--- src/rtl/i2c_txrx_fifo.sv ---
// i2c_txrx_fifo: TX and RX byte FIFOs between the I2C APB registers and the protocol core.
// Optional per-FIFO flush inputs are enabled by defining I2C_FIFO_FLUSH_EN.
module i2c_txrx_fifo #(
    parameter int DW = 8,
    parameter int AW = 3
) (
    input  logic          pclk,
    input  logic          prst_n,
`ifdef I2C_FIFO_FLUSH_EN
    input  logic          txff_flush,
    input  logic          rxff_flush,
`endif
    input  logic          txff_wr,
    input  logic [DW-1:0] txff_wdata,
    output logic          txff_txnf,
    input  logic          txff_rd,
    output logic [DW-1:0] txff_rdata,
    output logic          txff_txne,
    input  logic          rxff_wr,
    input  logic [DW-1:0] rxff_wdata,
    output logic          rxff_rxnf,
    input  logic          rxff_rd,
    output logic [DW-1:0] rxff_data,
    output logic          rxff_rxne,
    output logic          rxff_ov
);
    localparam int          DEPTH   = 1 << AW;
    localparam logic [AW:0] PTR_ONE = (AW+1)'(1);

    logic [DW-1:0] tx_mem [DEPTH];
    logic [DW-1:0] rx_mem [DEPTH];

    logic [AW:0] tx_wr_q, tx_wr_d, tx_rd_q, tx_rd_d;
    logic [AW:0] rx_wr_q, rx_wr_d, rx_rd_q, rx_rd_d;
    logic        rx_ov_q, rx_ov_d;

    logic tx_empty, tx_full, tx_push, tx_pop, tx_flush;
    logic rx_empty, rx_full, rx_push, rx_pop, rx_flush;

`ifdef I2C_FIFO_FLUSH_EN
    assign tx_flush = txff_flush;
    assign rx_flush = rxff_flush;
`else
    assign tx_flush = 1'b0;
    assign rx_flush = 1'b0;
`endif

    // Full: same slot, opposite wrap bit.
    assign tx_empty = (tx_wr_q == tx_rd_q);
    assign tx_full  = (tx_wr_q[AW] != tx_rd_q[AW]) && (tx_wr_q[AW-1:0] == tx_rd_q[AW-1:0]);
    assign rx_empty = (rx_wr_q == rx_rd_q);
    assign rx_full  = (rx_wr_q[AW] != rx_rd_q[AW]) && (rx_wr_q[AW-1:0] == rx_rd_q[AW-1:0]);

    // A pop on a full FIFO frees the slot the concurrent push writes into.
    assign tx_pop  = txff_rd && !tx_empty && !tx_flush;
    assign tx_push = txff_wr && (!tx_full || tx_pop) && !tx_flush;
    assign rx_pop  = rxff_rd && !rx_empty && !rx_flush;
    assign rx_push = rxff_wr && (!rx_full || rx_pop) && !rx_flush;

    always_comb begin
        tx_wr_d = tx_wr_q;
        tx_rd_d = tx_rd_q;
        if (tx_flush) begin
            tx_wr_d = '0;
            tx_rd_d = '0;
        end else begin
            if (tx_push) tx_wr_d = tx_wr_q + PTR_ONE;
            if (tx_pop)  tx_rd_d = tx_rd_q + PTR_ONE;
        end
    end

    always_comb begin
        rx_wr_d = rx_wr_q;
        rx_rd_d = rx_rd_q;
        rx_ov_d = rx_ov_q;
        if (rx_flush) begin
            rx_wr_d = '0;
            rx_rd_d = '0;
            rx_ov_d = 1'b0;
        end else begin
            if (rx_push) rx_wr_d = rx_wr_q + PTR_ONE;
            if (rx_pop)  rx_rd_d = rx_rd_q + PTR_ONE;
            // Dropped byte sets the flag; set takes priority over the pop clear.
            if (rxff_wr && rx_full && !rx_pop) rx_ov_d = 1'b1;
            else if (rx_pop)                   rx_ov_d = 1'b0;
        end
    end

    always_ff @(posedge pclk or negedge prst_n) begin
        if (!prst_n) begin
            tx_wr_q <= '0;
            tx_rd_q <= '0;
            rx_wr_q <= '0;
            rx_rd_q <= '0;
            rx_ov_q <= 1'b0;
        end else begin
            tx_wr_q <= tx_wr_d;
            tx_rd_q <= tx_rd_d;
            rx_wr_q <= rx_wr_d;
            rx_rd_q <= rx_rd_d;
            rx_ov_q <= rx_ov_d;
        end
    end

    always_ff @(posedge pclk) begin
        if (tx_push) tx_mem[tx_wr_q[AW-1:0]] <= txff_wdata;
        if (rx_push) rx_mem[rx_wr_q[AW-1:0]] <= rxff_wdata;
    end

    assign txff_txnf  = !tx_full;
    assign txff_txne  = !tx_empty;
    assign txff_rdata = tx_empty ? '0 : tx_mem[tx_rd_q[AW-1:0]];
    assign rxff_rxnf  = !rx_full;
    assign rxff_rxne  = !rx_empty;
    assign rxff_data  = rx_empty ? '0 : rx_mem[rx_rd_q[AW-1:0]];
    assign rxff_ov    = rx_ov_q;

endmodule

--- config.mk ---
export PLATFORM = asap7
export DESIGN_NAME = i2c_txrx_fifo
export DESIGN_NICKNAME = d
export VERILOG_FILES = /design/src/rtl/i2c_txrx_fifo.sv
export SDC_FILE = /design/constraint.sdc
export NUM_CORES = 1
export LEC_CHECK = 0
export BUFFER_PORTS_ARGS = -buffer_cell BUFx2_ASAP7_75t_R
export CAP_MARGIN = 40
export CORE_ASPECT_RATIO = 0.7
export CORE_UTILIZATION = 50
export CORNER = BC
export CTS_BUF_LIST = BUFx2_ASAP7_75t_R BUFx4_ASAP7_75t_R BUFx8_ASAP7_75t_R
export CTS_CLUSTER_SIZE = 28
export DETAILED_ROUTE_END_ITERATION = 10
export GPL_TIMING_DRIVEN = 0
export PLACE_DENSITY_LB_ADDON = 0.3
export SYNTH_ARGS = -nofsm -noshare
export SYNTH_HDL_FRONTEND = slang
export SYNTH_SLANG_ARGS = --single-unit
--- constraint.sdc ---
# times in ps, capacitances in fF
create_clock -name pclk -period 264 [get_ports pclk]
set_clock_uncertainty 15 [all_clocks]
set_input_delay 26.4 -clock pclk [delete_from_list [all_inputs] [get_ports pclk]]
set_output_delay 26.4 -clock pclk [all_outputs]
set_load 5 [all_outputs]
## Yosys cells after proc, flatten, opt, wreduce, memory -nomap -nowiden

Memory sizes are Yosys's and may differ from the RTL's.
Cells that the tools add are included.

| storage, ports and cells | value |
|---|---|
| bits in registers | 17 |
| bits in writable memories | 128 |
| output and inout port bits | 21 |
| memories | 2 |

Memory list:

| memory | depth | width | rd ports | clocked after Yosys merged registers in | wr ports | RTL line | source |
|---|---|---|---|---|---|---|---|
| rx_mem | 8 | 8 | 1 | 0 | 1 | 31 | `logic [DW-1:0] rx_mem [DEPTH];` |
| tx_mem | 8 | 8 | 1 | 0 | 1 | 30 | `logic [DW-1:0] tx_mem [DEPTH];` |

| operators by class | value |
|---|---|
| add/sub/neg operators | 4 |
| equal/unequal tests | 6 |
| muxes and demuxes | 8 |
| reduce and logical (&&, ||, !) cells | 16 |

Operators by type and width:

| operator | number |
|---|---|
| adder 4 x 1 -> 4 bit (second input constant) | 4 |
| 2-to-1 mux 8 bit | 2 |
| == test 4 bit | 2 |
| logical AND 1 bit | 8 |
| == test 3 bit | 2 |
| 2-to-1 mux 1 bit | 6 |
| zero test 1 bit | 5 |
| logical OR 1 bit | 2 |
| != test 1 bit | 2 |
| nonzero test 2 bit | 1 |

## Logic depth before layout (Yosys ltp)

Gate-level depths: netlist of run 1.

| depth | value |
|---|---|
| word-level depth | 7 |
| mapped depth | 7 |
| depth with buffers taken out | 4 |

## Worst setup path after synthesis of run 1

OpenSTA, ideal clock, no wires.

| timing path | value |
|---|---|
| kind | register to output |
| from | register tx_rd_q[0] |
| to | output txff_rdata[7] |
| data arrival time | 176.6 ps |
| required time | 222.6 ps |
| setup slack | 46.0 ps |
| cell stages (with the launch flop) | 8 |
| buffers on the path | 3 |
| path through | DFFASRHQNx1 > BUFx2 > BUFx3 > BUFx3 > NAND2x1 > OA211x2 > OR3x1 > AND3x1 |

| between the ends | value |
|---|---|
| word-level cells in the longest chain between the ends | 2 |

Ends and longest elaborated chain:

| element | RTL line | source |
|---|---|---|
| start, declared | 33 | `logic [AW:0] tx_wr_q, tx_wr_d, tx_rd_q, tx_rd_d;` |
| start signal, assigned | 98 | `tx_rd_q <= tx_rd_d;` |
| memory (8 x 8 bit) / == test 4 bit (equally long branches) | n/a |  |
| 2-to-1 mux 8 bit (*) | 112 | `assign txff_rdata = tx_empty ? '0 : tx_mem[tx_rd_q[AW-1:0]];` |
| end, declared | 17 | `output logic [DW-1:0] txff_rdata,` |

Every way passes the cells marked *; elsewhere a longest branch is shown, timed or not.

## Final worst setup path of run 1

| timing path | value |
|---|---|
| from | register rx_rd_q[0] |
| to | output rxff_data[2] |

| between the ends | value |
|---|---|
| word-level cells in the longest chain between the ends | 2 |

Ends and longest elaborated chain:

| element | RTL line | source |
|---|---|---|
| start, declared | 34 | `logic [AW:0] rx_wr_q, rx_wr_d, rx_rd_q, rx_rd_d;` |
| start signal, assigned | 100 | `rx_rd_q <= rx_rd_d;` |
| memory (8 x 8 bit) / == test 4 bit (equally long branches) | n/a |  |
| 2-to-1 mux 8 bit (*) | 115 | `assign rxff_data = rx_empty ? '0 : rx_mem[rx_rd_q[AW-1:0]];` |
| end, declared | 23 | `output logic [DW-1:0] rxff_data,` |

Marks and branches as above.

==> reports/metrics.yaml, run 1 <==
outcome: "finished with violations"
violations: "setup timing"
synth_top_cell_by_area: "DFFHQNx1"
ir_drop_mv: 10.3
holdCritPathClass: "in2reg"
rsz0062_at_grt: "true"
cts-root-buf: "BUFx4"
cp-end-kind: "output port"
total_power_mw: 6.12
syn_area_per_cell_um2: 0.126
ant_nets: 0
cp_data_arrival_time_ps: 240
critPathMaxFanout: 7
synth_seq_cells: 145
first_pass_iters: 5
wire_per_inst_um: 2.43
dpl.hpwl_um: 1830
wl_m2_um: 1140
fin_area_um2: 130
syn_inst: 881
fin_ws_ps: -17.7
cp_slowest_cell: "DFFASRHQNx1"
place_ws_ps: 15.6
grt_pass1_vias: 7463
die_area_um2: 287
start_util_pct: 51.5
grt_overflow: 0
gp_congestion: 0.592
clk_pin_slew_worst_paths_ps: 16
synth.area.top_cells: "DFFHQNx1 34%, OA21x2 11%, OR3x1 8.1%"
clock-sinks: 145
cts.htree.levels: 4
p_leak_nw: 80.6
antenna_cells: 0
final.fill_count: 1131
vias: 8680
maxCapViolCount: 0
yosysTopAreaCellShare_pct: 33.6
critPathMaxStageDelay_ps: 43
numCtsBuffers: 17
clock.fmax_mhz: 3550
yosysWarnings: 1
nNetsFinal: 1039
drv_slew: 0
die-height_um: 14.5
cp.required_ps: 223
wirelength_um: 2720
core_um2: 216
insertion_delay_ps: 59
critPathKind: "reg2out"
routed_via_density: 7.75
drt_iter0_markers: 193
netlist-cell-type-count: 31
dr_wl_m4_um: 465
finalCriticalPeriod_ps: 282
ys_seq_area_share_pct: 39.3
cp-start-kind: "flop"
portBuffers: 34
hold_viol: 0
grt.total_usage_pct: 11.6
max_slew_margin_pct: 82.0
grt_pass1_wl_um: 4100
m3_length_um: 1050
finish.utilization_pct: 60.3
rows: 45
worst_path_most_repeated_cell: "BUFx12f"
path_cells: "BUFx6f -> BUFx12f -> BUFx12f -> OA211x2 -> OR3x1 -> AND3x1 -> BUFx3"
top_layer_used: "M6"
drive_above_1_share_pct: 43.0
syn2layout_area_growth_pct: 17.1
pwr_density_cell_mw_per_mm2: 47000
final_cell_mix: "135 x INVx1, 128 x DFFHQNx1, 120 x OA21x2"
tritoncts: "built"
setup_viol: 16
ios: 43
tightest_slew_ps: 57.6
post-route-period-util_pct: 107
clk_path_buf_depth: 2
grt_max_degree: 18
syn_area_um2: 111
die_x_um: 19.8
placed_cell_area_um2: 117
route.detailed.drc: 0
final_common_cell: "INVx1"
-- sequential cells by signal (all words and copies together) (netlist names) --
register	cells
rx_mem	64
tx_mem	64
rx_rd_q	4
rx_wr_q	4
tx_rd_q	4
tx_wr_q	4
rxff_ov	1
-- synthesized netlist by cell type, drive strengths merged --
cell and n:
OR5 10, AOI21 9, NOR2 12, AO21 9
XNOR2 21, OR3 103, AND2 4, DFFASRHQN 17
OAI21 1, OR4 55, INV 137, TIEHI 1
NAND2 71, DFFHQN 128, BUF 76, OA211 64
AND3 21, XOR2 8, AND4 5, OA21 120
OAI22 1, AND5 8
-- cell type report --
class	instances	area, um2	share of cell area, %
clock buffer	18	2.97	2.28
timing repair buffer	101	8.27	6.35
multi-input combinational	522	55.1	42.3
tap	90	2.62	2.01
sequential	145	43.8	33.6
buffer	76	8.49	6.51
tie	17	0.744	0.571
clock inverter	14	2.30	1.77
inverter	137	6.02	4.62
-- critical path: cells and delay by family, from the launching register on --
kind	cells	cell delay [ps]
AO/OA/AOI/OAI	1	24
buffers and inverters	4	69
flip-flops	1	43
AND/OR/NAND/NOR	2	38
-- logic make-up after synthesis --
group	after synthesis	share of synthesized area (%)
flip-flops	145	39.3
buffers and inverters	213	11.2
AO/OA/AOI/OAI	204	19.6
AND/OR/NAND/NOR	289	25.6
other	1	0.0393
XOR/XNOR	29	4.22
-- final timing paths --
path | depth (start not counted) | to | slack (ps) | startpoint
setup / recovery | 7 | rxff_data[2] | -18 | rx_rd_q[0]$_DFFE_PN0P_
max in group asynchronous | 5 | rx_rd_q[1]$_DFFE_PN0P_ | 213 | prst_n
hold / removal | 4 | tx_mem[4][2]$_DFFE_PP_ | 2 | txff_wdata[2]
hold reg to reg | 2 | tx_mem[3][2]$_DFFE_PP_ | 31 | tx_mem[3][2]$_DFFE_PP_
setup reg to reg | 8 | rx_mem[2][1]$_DFFE_PP_ | 30 | rx_rd_q[0]$_DFFE_PN0P_
min in group asynchronous | 5 | tx_wr_q[3]$_DFFE_PN0P_ | 3 | prst_n
-- power by group --
part | internal (mW) | switching (mW) | total (mW)
logic | 1.86 | 1.67 | 3.53
clock network | 0.331 | 0.385 | 0.716
registers | 1.63 | 0.241 | 1.87
-- routing by layer --
metal  GRT usage (%)  vias up
M6                 0        0
M3              17.9      704
M2              32.0     4659
M7                 0        -
M5              2.33        2
M4              5.36       57
M1                 -     3258
-- metrics by stage --
step	TNS [ps]	hold slack, ps	instances
after detailed placement	0	19.5	1021
after floorplan	0	-5.50	897
after global placement	0	19.7	1021
after global routing	-384	0.822	1120
final	-245	1.60	1120
after CTS	-239	1.29	1118
-- what timing repair did --
| action | 4_1_cts | 5_1_grt |
|---|---|---|
| gates resized for setup | 77 | 7 |
| gates cloned | 4 | 0 |
| hold buffers | 48 | 0 |
| pin swaps | 23 | 12 |
| endpoints found under the hold margin | 151 | 0 |
| setup endpoints to repair | 18 | 18 |
| setup buffers | 13 | 2 |
Power figures use the tool's default switching activity.
==> run 2: changes to the inputs <==
--- a/config.mk
+++ b/config.mk
@@ -15,6 +15,7 @@
 export DETAILED_ROUTE_END_ITERATION = 10
 export GPL_TIMING_DRIVEN = 0
 export PLACE_DENSITY_LB_ADDON = 0.3
+export REMOVE_ABC_BUFFERS = 1
 export SYNTH_ARGS = -nofsm -noshare
 export SYNTH_HDL_FRONTEND = slang
 export SYNTH_SLANG_ARGS = --single-unit
==> run 2 against run 1 <==
The run still ends with setup timing unresolved. Global-route usage decreased by 0.35 points. Die area unchanged. Combinational power about the same. Sequential power about the same. Critical path depth increased by 1. First-iteration DRC count increased by 28%. Clock-buffer cell count increased by 2. Routed wire length decreased by 1.7%. Critical path type unchanged. Largest cell class unchanged. Highest routed layer is now M5.
==> reports/metrics.yaml, run 2 (synthesis results as in run 1) <==
pwr_density_cell_mw_per_mm2: 47800
numCtsBuffers: 17
fin_ws_ps: -25.9
m3_length_um: 1130
rows: 45
cp.required_ps: 223
clk_pin_slew_worst_paths_ps: 15
cp-end-kind: "output port"
grt_overflow: 0
wire_per_inst_um: 2.46
drv_slew: 0
post-route-period-util_pct: 110
routed_via_density: 7.91
hold_end: "rx_mem[7][0]$_DFFE_PP_"
grt.total_usage_pct: 11.3
rr_worst_depth: 7
wirelength_um: 2670
holdCritPathClass: "in2reg"
min_from: "rxff_wdata[0]"
clk_path_buf_depth: 2
ir_drop_mv: 10.7
place_ws_ps: -124
nNetsFinal: 1004
syn2layout_area_growth_pct: 14.5
cts.htree.levels: 4
drive_above_1_share_pct: 41.5
final_common_cell: "INVx1"
insertion_delay_ps: 59
clock.fmax_mhz: 3450
core_um2: 216
portBuffers: 42
p_leak_nw: 77.9
rsz0062_at_grt: "true"
gp_congestion: 0.572
cp-start-kind: "flop"
cp_data_arrival_time_ps: 248
ios: 43
start_util_pct: 51.5
fin_area_um2: 127
dr_wl_m4_um: 448
finish.utilization_pct: 59.0
die-height_um: 14.5
placed_cell_area_um2: 113
die_area_um2: 287
first_pass_iters: 4
vias: 8587
finalCriticalPeriod_ps: 290
antenna_cells: 0
critPathMaxFanout: 8
maxCapViolCount: 0
hold_viol: 0
hold_depth: 4
final_cell_mix: "135 x INVx1, 128 x DFFHQNx1, 120 x OA21x2"
setup_viol: 19
grt_pass1_vias: 7285
tritoncts: "built"
route.detailed.drc: 0
max_slew_margin_pct: 46.7
r2r_end: "rx_mem[1][4]$_DFFE_PP_"
die_x_um: 19.8
tightest_slew_ps: 171
wl_m2_um: 1040
finalSetupTns_ps: -364
drt_iter0_markers: 248
r2r_slack_ps: 2
critPathKind: "reg2out"
violations: "setup timing"
dpl.hpwl_um: 1550
holdWs_ps: 2.48
clock-sinks: 145
cts-root-buf: "BUFx4"
ant_nets: 0
r2r_start: "rx_rd_q[0]$_DFFE_PN0P_"
grt_pass1_wl_um: 3980
grt_max_degree: 34
outcome: "finished with violations"
-- run 2: timing repair --
| item | CTS | global route |
|---|---|---|
| setup endpoints to repair | 165 | 59 |
| hold buffers | 38 | 2 |
| hold endpoints to repair | 153 | 2 |
| pin swaps | 40 | 40 |
| gates resized for setup | 44 | 4 |
| setup buffers | 35 | 8 |
| gates cloned | 10 | 0 |
-- run 2: per-stage QoR --
| stage | instances | power, mW |
|---|---|---|
| after floorplan | 821 | 4.44 |
| after global placement | 953 | 4.90 |
| after detailed placement | 961 | 4.94 |
| after CTS | 1076 | 6.02 |
| after global routing | 1085 | 6.24 |
| final | 1085 | 6.09 |
-- run 2: area by class of cell --
type	count	area, um2
multi-input combinational	526	56.1
timing repair buffer	138	13.7
clock buffer	20	3.22
tie	17	0.744
fill	1097	88.4
inverter	137	6.02
tap	90	2.62
sequential	145	43.8
clock inverter	12	1.22
-- run 2: power breakdown --
group / total (mW) / internal, mW / switching [mW]
clock network: 0.681 / 0.337 / 0.345
registers: 1.90 / 1.63 / 0.273
logic: 3.51 / 1.82 / 1.68
total: 6.09 / 3.79 / 2.30
-- run 2: metal layers --
metal  vias up  share of wire [%]  global-route usage (%)
M5           0                2.1                    2.42
M4          69                 17                    4.36
M2        4633                 39                    30.0
M7           -                  0                       0
M3         683                 42                    18.8
M6           0                  0                       0
M1        3202                  -                       -
-- run 2: critical path, cell delays in order (launching register included) --
cell	delay, ps
DFFASRHQNx1	47
BUFx12	23
BUFx12f	14
BUFx12f	15
NAND2x2	6
OA211x2	26
OR3x1	22
AND3x1	15
BUFx3	17
-- run 2: worst max-delay path by stage --
| stage | from | slack (ps) | cells past startpoint | endpoint |
|---|---|---|---|---|
| floorplan | rx_rd_q[0]$_DFFE_PN0P_ | -215 | 4 | rx_wr_q[3]$_DFFE_PN0P_ |
| detailed placement | tx_rd_q[0]$_DFFE_PN0P_ | -124 | 6 | tx_wr_q[3]$_DFFE_PN0P_ |
| global route | tx_rd_q[0]$_DFFE_PN0P_ | -34 | 8 | txff_rdata[1] |
| finish | rx_rd_q[0]$_DFFE_PN0P_ | -26 | 8 | rxff_data[0] |
| global placement | rx_rd_q[0]$_DFFE_PN0P_ | -286 | 4 | rx_wr_q[3]$_DFFE_PN0P_ |
| CTS | rx_rd_q[0]$_DFFE_PN0P_ | -25 | 8 | rxff_data[0] |
==> run 3: changes to the inputs <==
--- a/config.mk
+++ b/config.mk
@@ -8,14 +8,16 @@
 export BUFFER_PORTS_ARGS = -buffer_cell BUFx2_ASAP7_75t_R
 export CAP_MARGIN = 40
 export CORE_ASPECT_RATIO = 0.7
-export CORE_UTILIZATION = 50
+export CORE_UTILIZATION = 55
 export CORNER = BC
 export CTS_BUF_LIST = BUFx2_ASAP7_75t_R BUFx4_ASAP7_75t_R BUFx8_ASAP7_75t_R
 export CTS_CLUSTER_SIZE = 28
 export DETAILED_ROUTE_END_ITERATION = 10
 export GPL_TIMING_DRIVEN = 0
+export HOLD_SLACK_MARGIN = 15.0
 export PLACE_DENSITY_LB_ADDON = 0.3
 export REMOVE_ABC_BUFFERS = 1
 export SYNTH_ARGS = -nofsm -noshare
 export SYNTH_HDL_FRONTEND = slang
 export SYNTH_SLANG_ARGS = --single-unit
+export TNS_END_PERCENT = 5
==> run 3 against run 2 <==
The run still ends with setup timing unresolved. First-iteration DRC count up 17%. Sequential cell count unchanged. Sequential share of layout area down 0.82 points. Power up 0.64%. Final cell count up 2.7%. Maximum frequency down 0.20%. Register-to-register slack worse by 23 ps. Sequential power about the same. Routed wire length down 1.5%. Die area down 8.0%. Largest power group unchanged.
==> reports/metrics.yaml, run 3 (synthesis results as in run 1) <==
rsz0062_at_grt: "true"
cp-start-kind: "flop"
core_um2: 197
finalNonFillerCells: 1114
pwr-share-comb_pct: 57.3
numCtsBuffers: 17
violations: "setup timing"
final_cell_mix: "135 x INVx1, 128 x DFFHQNx1, 120 x OA21x2"
setup_viol: 69
ir_drop_mv: 17.6
syn2layout_area_growth_pct: 17.4
tightest_slew_ps: 164
m4_usage_pct: 4.86
first_pass_iters: 4
wire_per_inst_um: 2.36
grt_pass1_wl_um: 4040
r2r_end: "tx_mem[5][3]$_DFFE_PP_"
die_x_um: 19.0
m2_usage_pct: 31.3
insertion_delay_ps: 60
hold_viol: 0
hold_end: "rx_mem[7][1]$_DFFE_PP_"
post-route-period-util_pct: 110
final_common_cell: "INVx1"
finish.utilization_pct: 66.3
total_power_mw: 6.13
final.fill_count: 989
cts-root-buf: "BUFx4"
gp_congestion: 0.557
hold_depth: 5
p_clk_share_pct: 11.9
holdWs_ps: 17.4
maxCapViolCount: 0
globalRoutem3Util_pct: 21.3
ant_nets: 0
power.switching_mw: 2.32
dpl.hpwl_um: 1550
clk_path_buf_depth: 2
die_area_um2: 264
pwr_density_cell_mw_per_mm2: 47000
outcome: "finished with violations"
r2r_start: "tx_rd_q[0]$_DFFE_PN0P_"
place_ws_ps: -83.2
cp-end-kind: "output port"
power_frac_seq_pct: 30.8
vias: 8790
drv_slew: 0
portBuffers: 42
routed_via_density: 7.89
grt_overflow: 0
max_slew_margin_pct: 48.7
min_from: "rxff_wdata[1]"
critPathMaxFanout: 6
r2r_slack_ps: -22
p_sw_share_pct: 37.9
rr_worst_depth: 6
grt_pass1_vias: 7703
clk_pin_slew_worst_paths_ps: 14
critPathKind: "reg2out"
internal_power_mw: 3.81
cp_data_arrival_time_ps: 249
die-height_um: 13.9
clock.fmax_mhz: 3440
grt_max_degree: 34
cts.htree.levels: 4
route.detailed.drc: 0
tritoncts: "built"
clock-sinks: 145
finalCriticalPeriod_ps: 290
nNetsFinal: 1037
grt.total_usage_pct: 12.2
dp.cells: 957
wirelength_um: 2630
holdCritPathClass: "in2reg"
ios: 43
rows: 43
drt_iter0_markers: 289
top_usage_layer: "M2"
antenna_cells: 0
fin_ws_ps: -26.5
cp.required_ps: 223
drive_above_1_share_pct: 43.6
start_util_pct: 56.5
p_leak_nw: 79.6
## run 3: changes by cell type in the layout (fill, tap and decap cells not counted), moves of 3 or more
cell,previous run,this run
INVx3,3,0
INVx6,0,4
BUFx3,52,37
BUFx2,64,110
INVx4,6,2
## run 3: layout make-up
| cell class | count | area (um2) | area share (%) |
|---|---|---|---|
| Tie cell | 17 | 0.744 | 0.570 |
| Sequential cell | 145 | 43.8 | 33.5 |
| Clock buffer | 18 | 3.08 | 2.36 |
| Clock inverter | 14 | 2.35 | 1.80 |
| Tap cell | 86 | 2.51 | 1.92 |
| Multi-Input combinational cell | 524 | 55.9 | 42.8 |
| Inverter | 137 | 6.02 | 4.61 |
| Timing Repair Buffer | 173 | 16.2 | 12.4 |
## run 3: how the worst max path moves through the flow
stage,slack [ps],from,endpoint,cells after the start
floorplan,-215,rx_rd_q[0]$_DFFE_PN0P_,rx_wr_q[3]$_DFFE_PN0P_,4
global placement,-288,rx_rd_q[0]$_DFFE_PN0P_,rx_wr_q[3]$_DFFE_PN0P_,4
detailed placement,-83,tx_rd_q[0]$_DFFE_PN0P_,tx_wr_q[3]$_DFFE_PN0P_,5
CTS,-25,tx_rd_q[0]$_DFFE_PN0P_,txff_rdata[7],8
global route,-34,tx_rd_q[0]$_DFFE_PN0P_,txff_rdata[4],8
finish,-26,tx_rd_q[0]$_DFFE_PN0P_,txff_rdata[4],8
## run 3: power groups by stage
stage / sequential [mW] / clock [mW] / combinational [mW]
after floorplan: 2.10 / 0 / 2.34
after global placement: 2.16 / 0 / 2.73
after detailed placement: 2.06 / 0 / 2.88
after CTS: 1.88 / 0.729 / 3.47
after global routing: 1.91 / 0.753 / 3.62
final: 1.89 / 0.728 / 3.52
## run 3: per-layer routing
layer	routed length (um)	share of wire [%]
M2	1010	38
M3	1130	43
M4	430	16
M5	62	2.4
M6	0	0
M7	0	0
## run 3: worst max-delay path: stages (launching register included)
cell	delay [ps]
DFFASRHQNx1	46
BUFx12	22
BUFx12f	15
BUFx6f	16
NAND2x1	8
OA211x2	27
OR3x1	21
AND3x1	13
BUFx3	16
## run 3: repair_timing
item	4_1_cts	5_1_grt
endpoints found under the hold margin	160	0
hold buffers	86	0
cloned	9	0
endpoints found under the setup margin	156	91
setup buffers	29	1
gates resized for setup	46	3
pin swaps	44	57
## run 3: metrics by stage
stage	setup TNS, ps	instance area [um2]
global placement	-35338	111
finish	-1083	131
floorplan	-25967	105
CTS	-859	130
global route	-1404	131
detailed placement	-9086	113
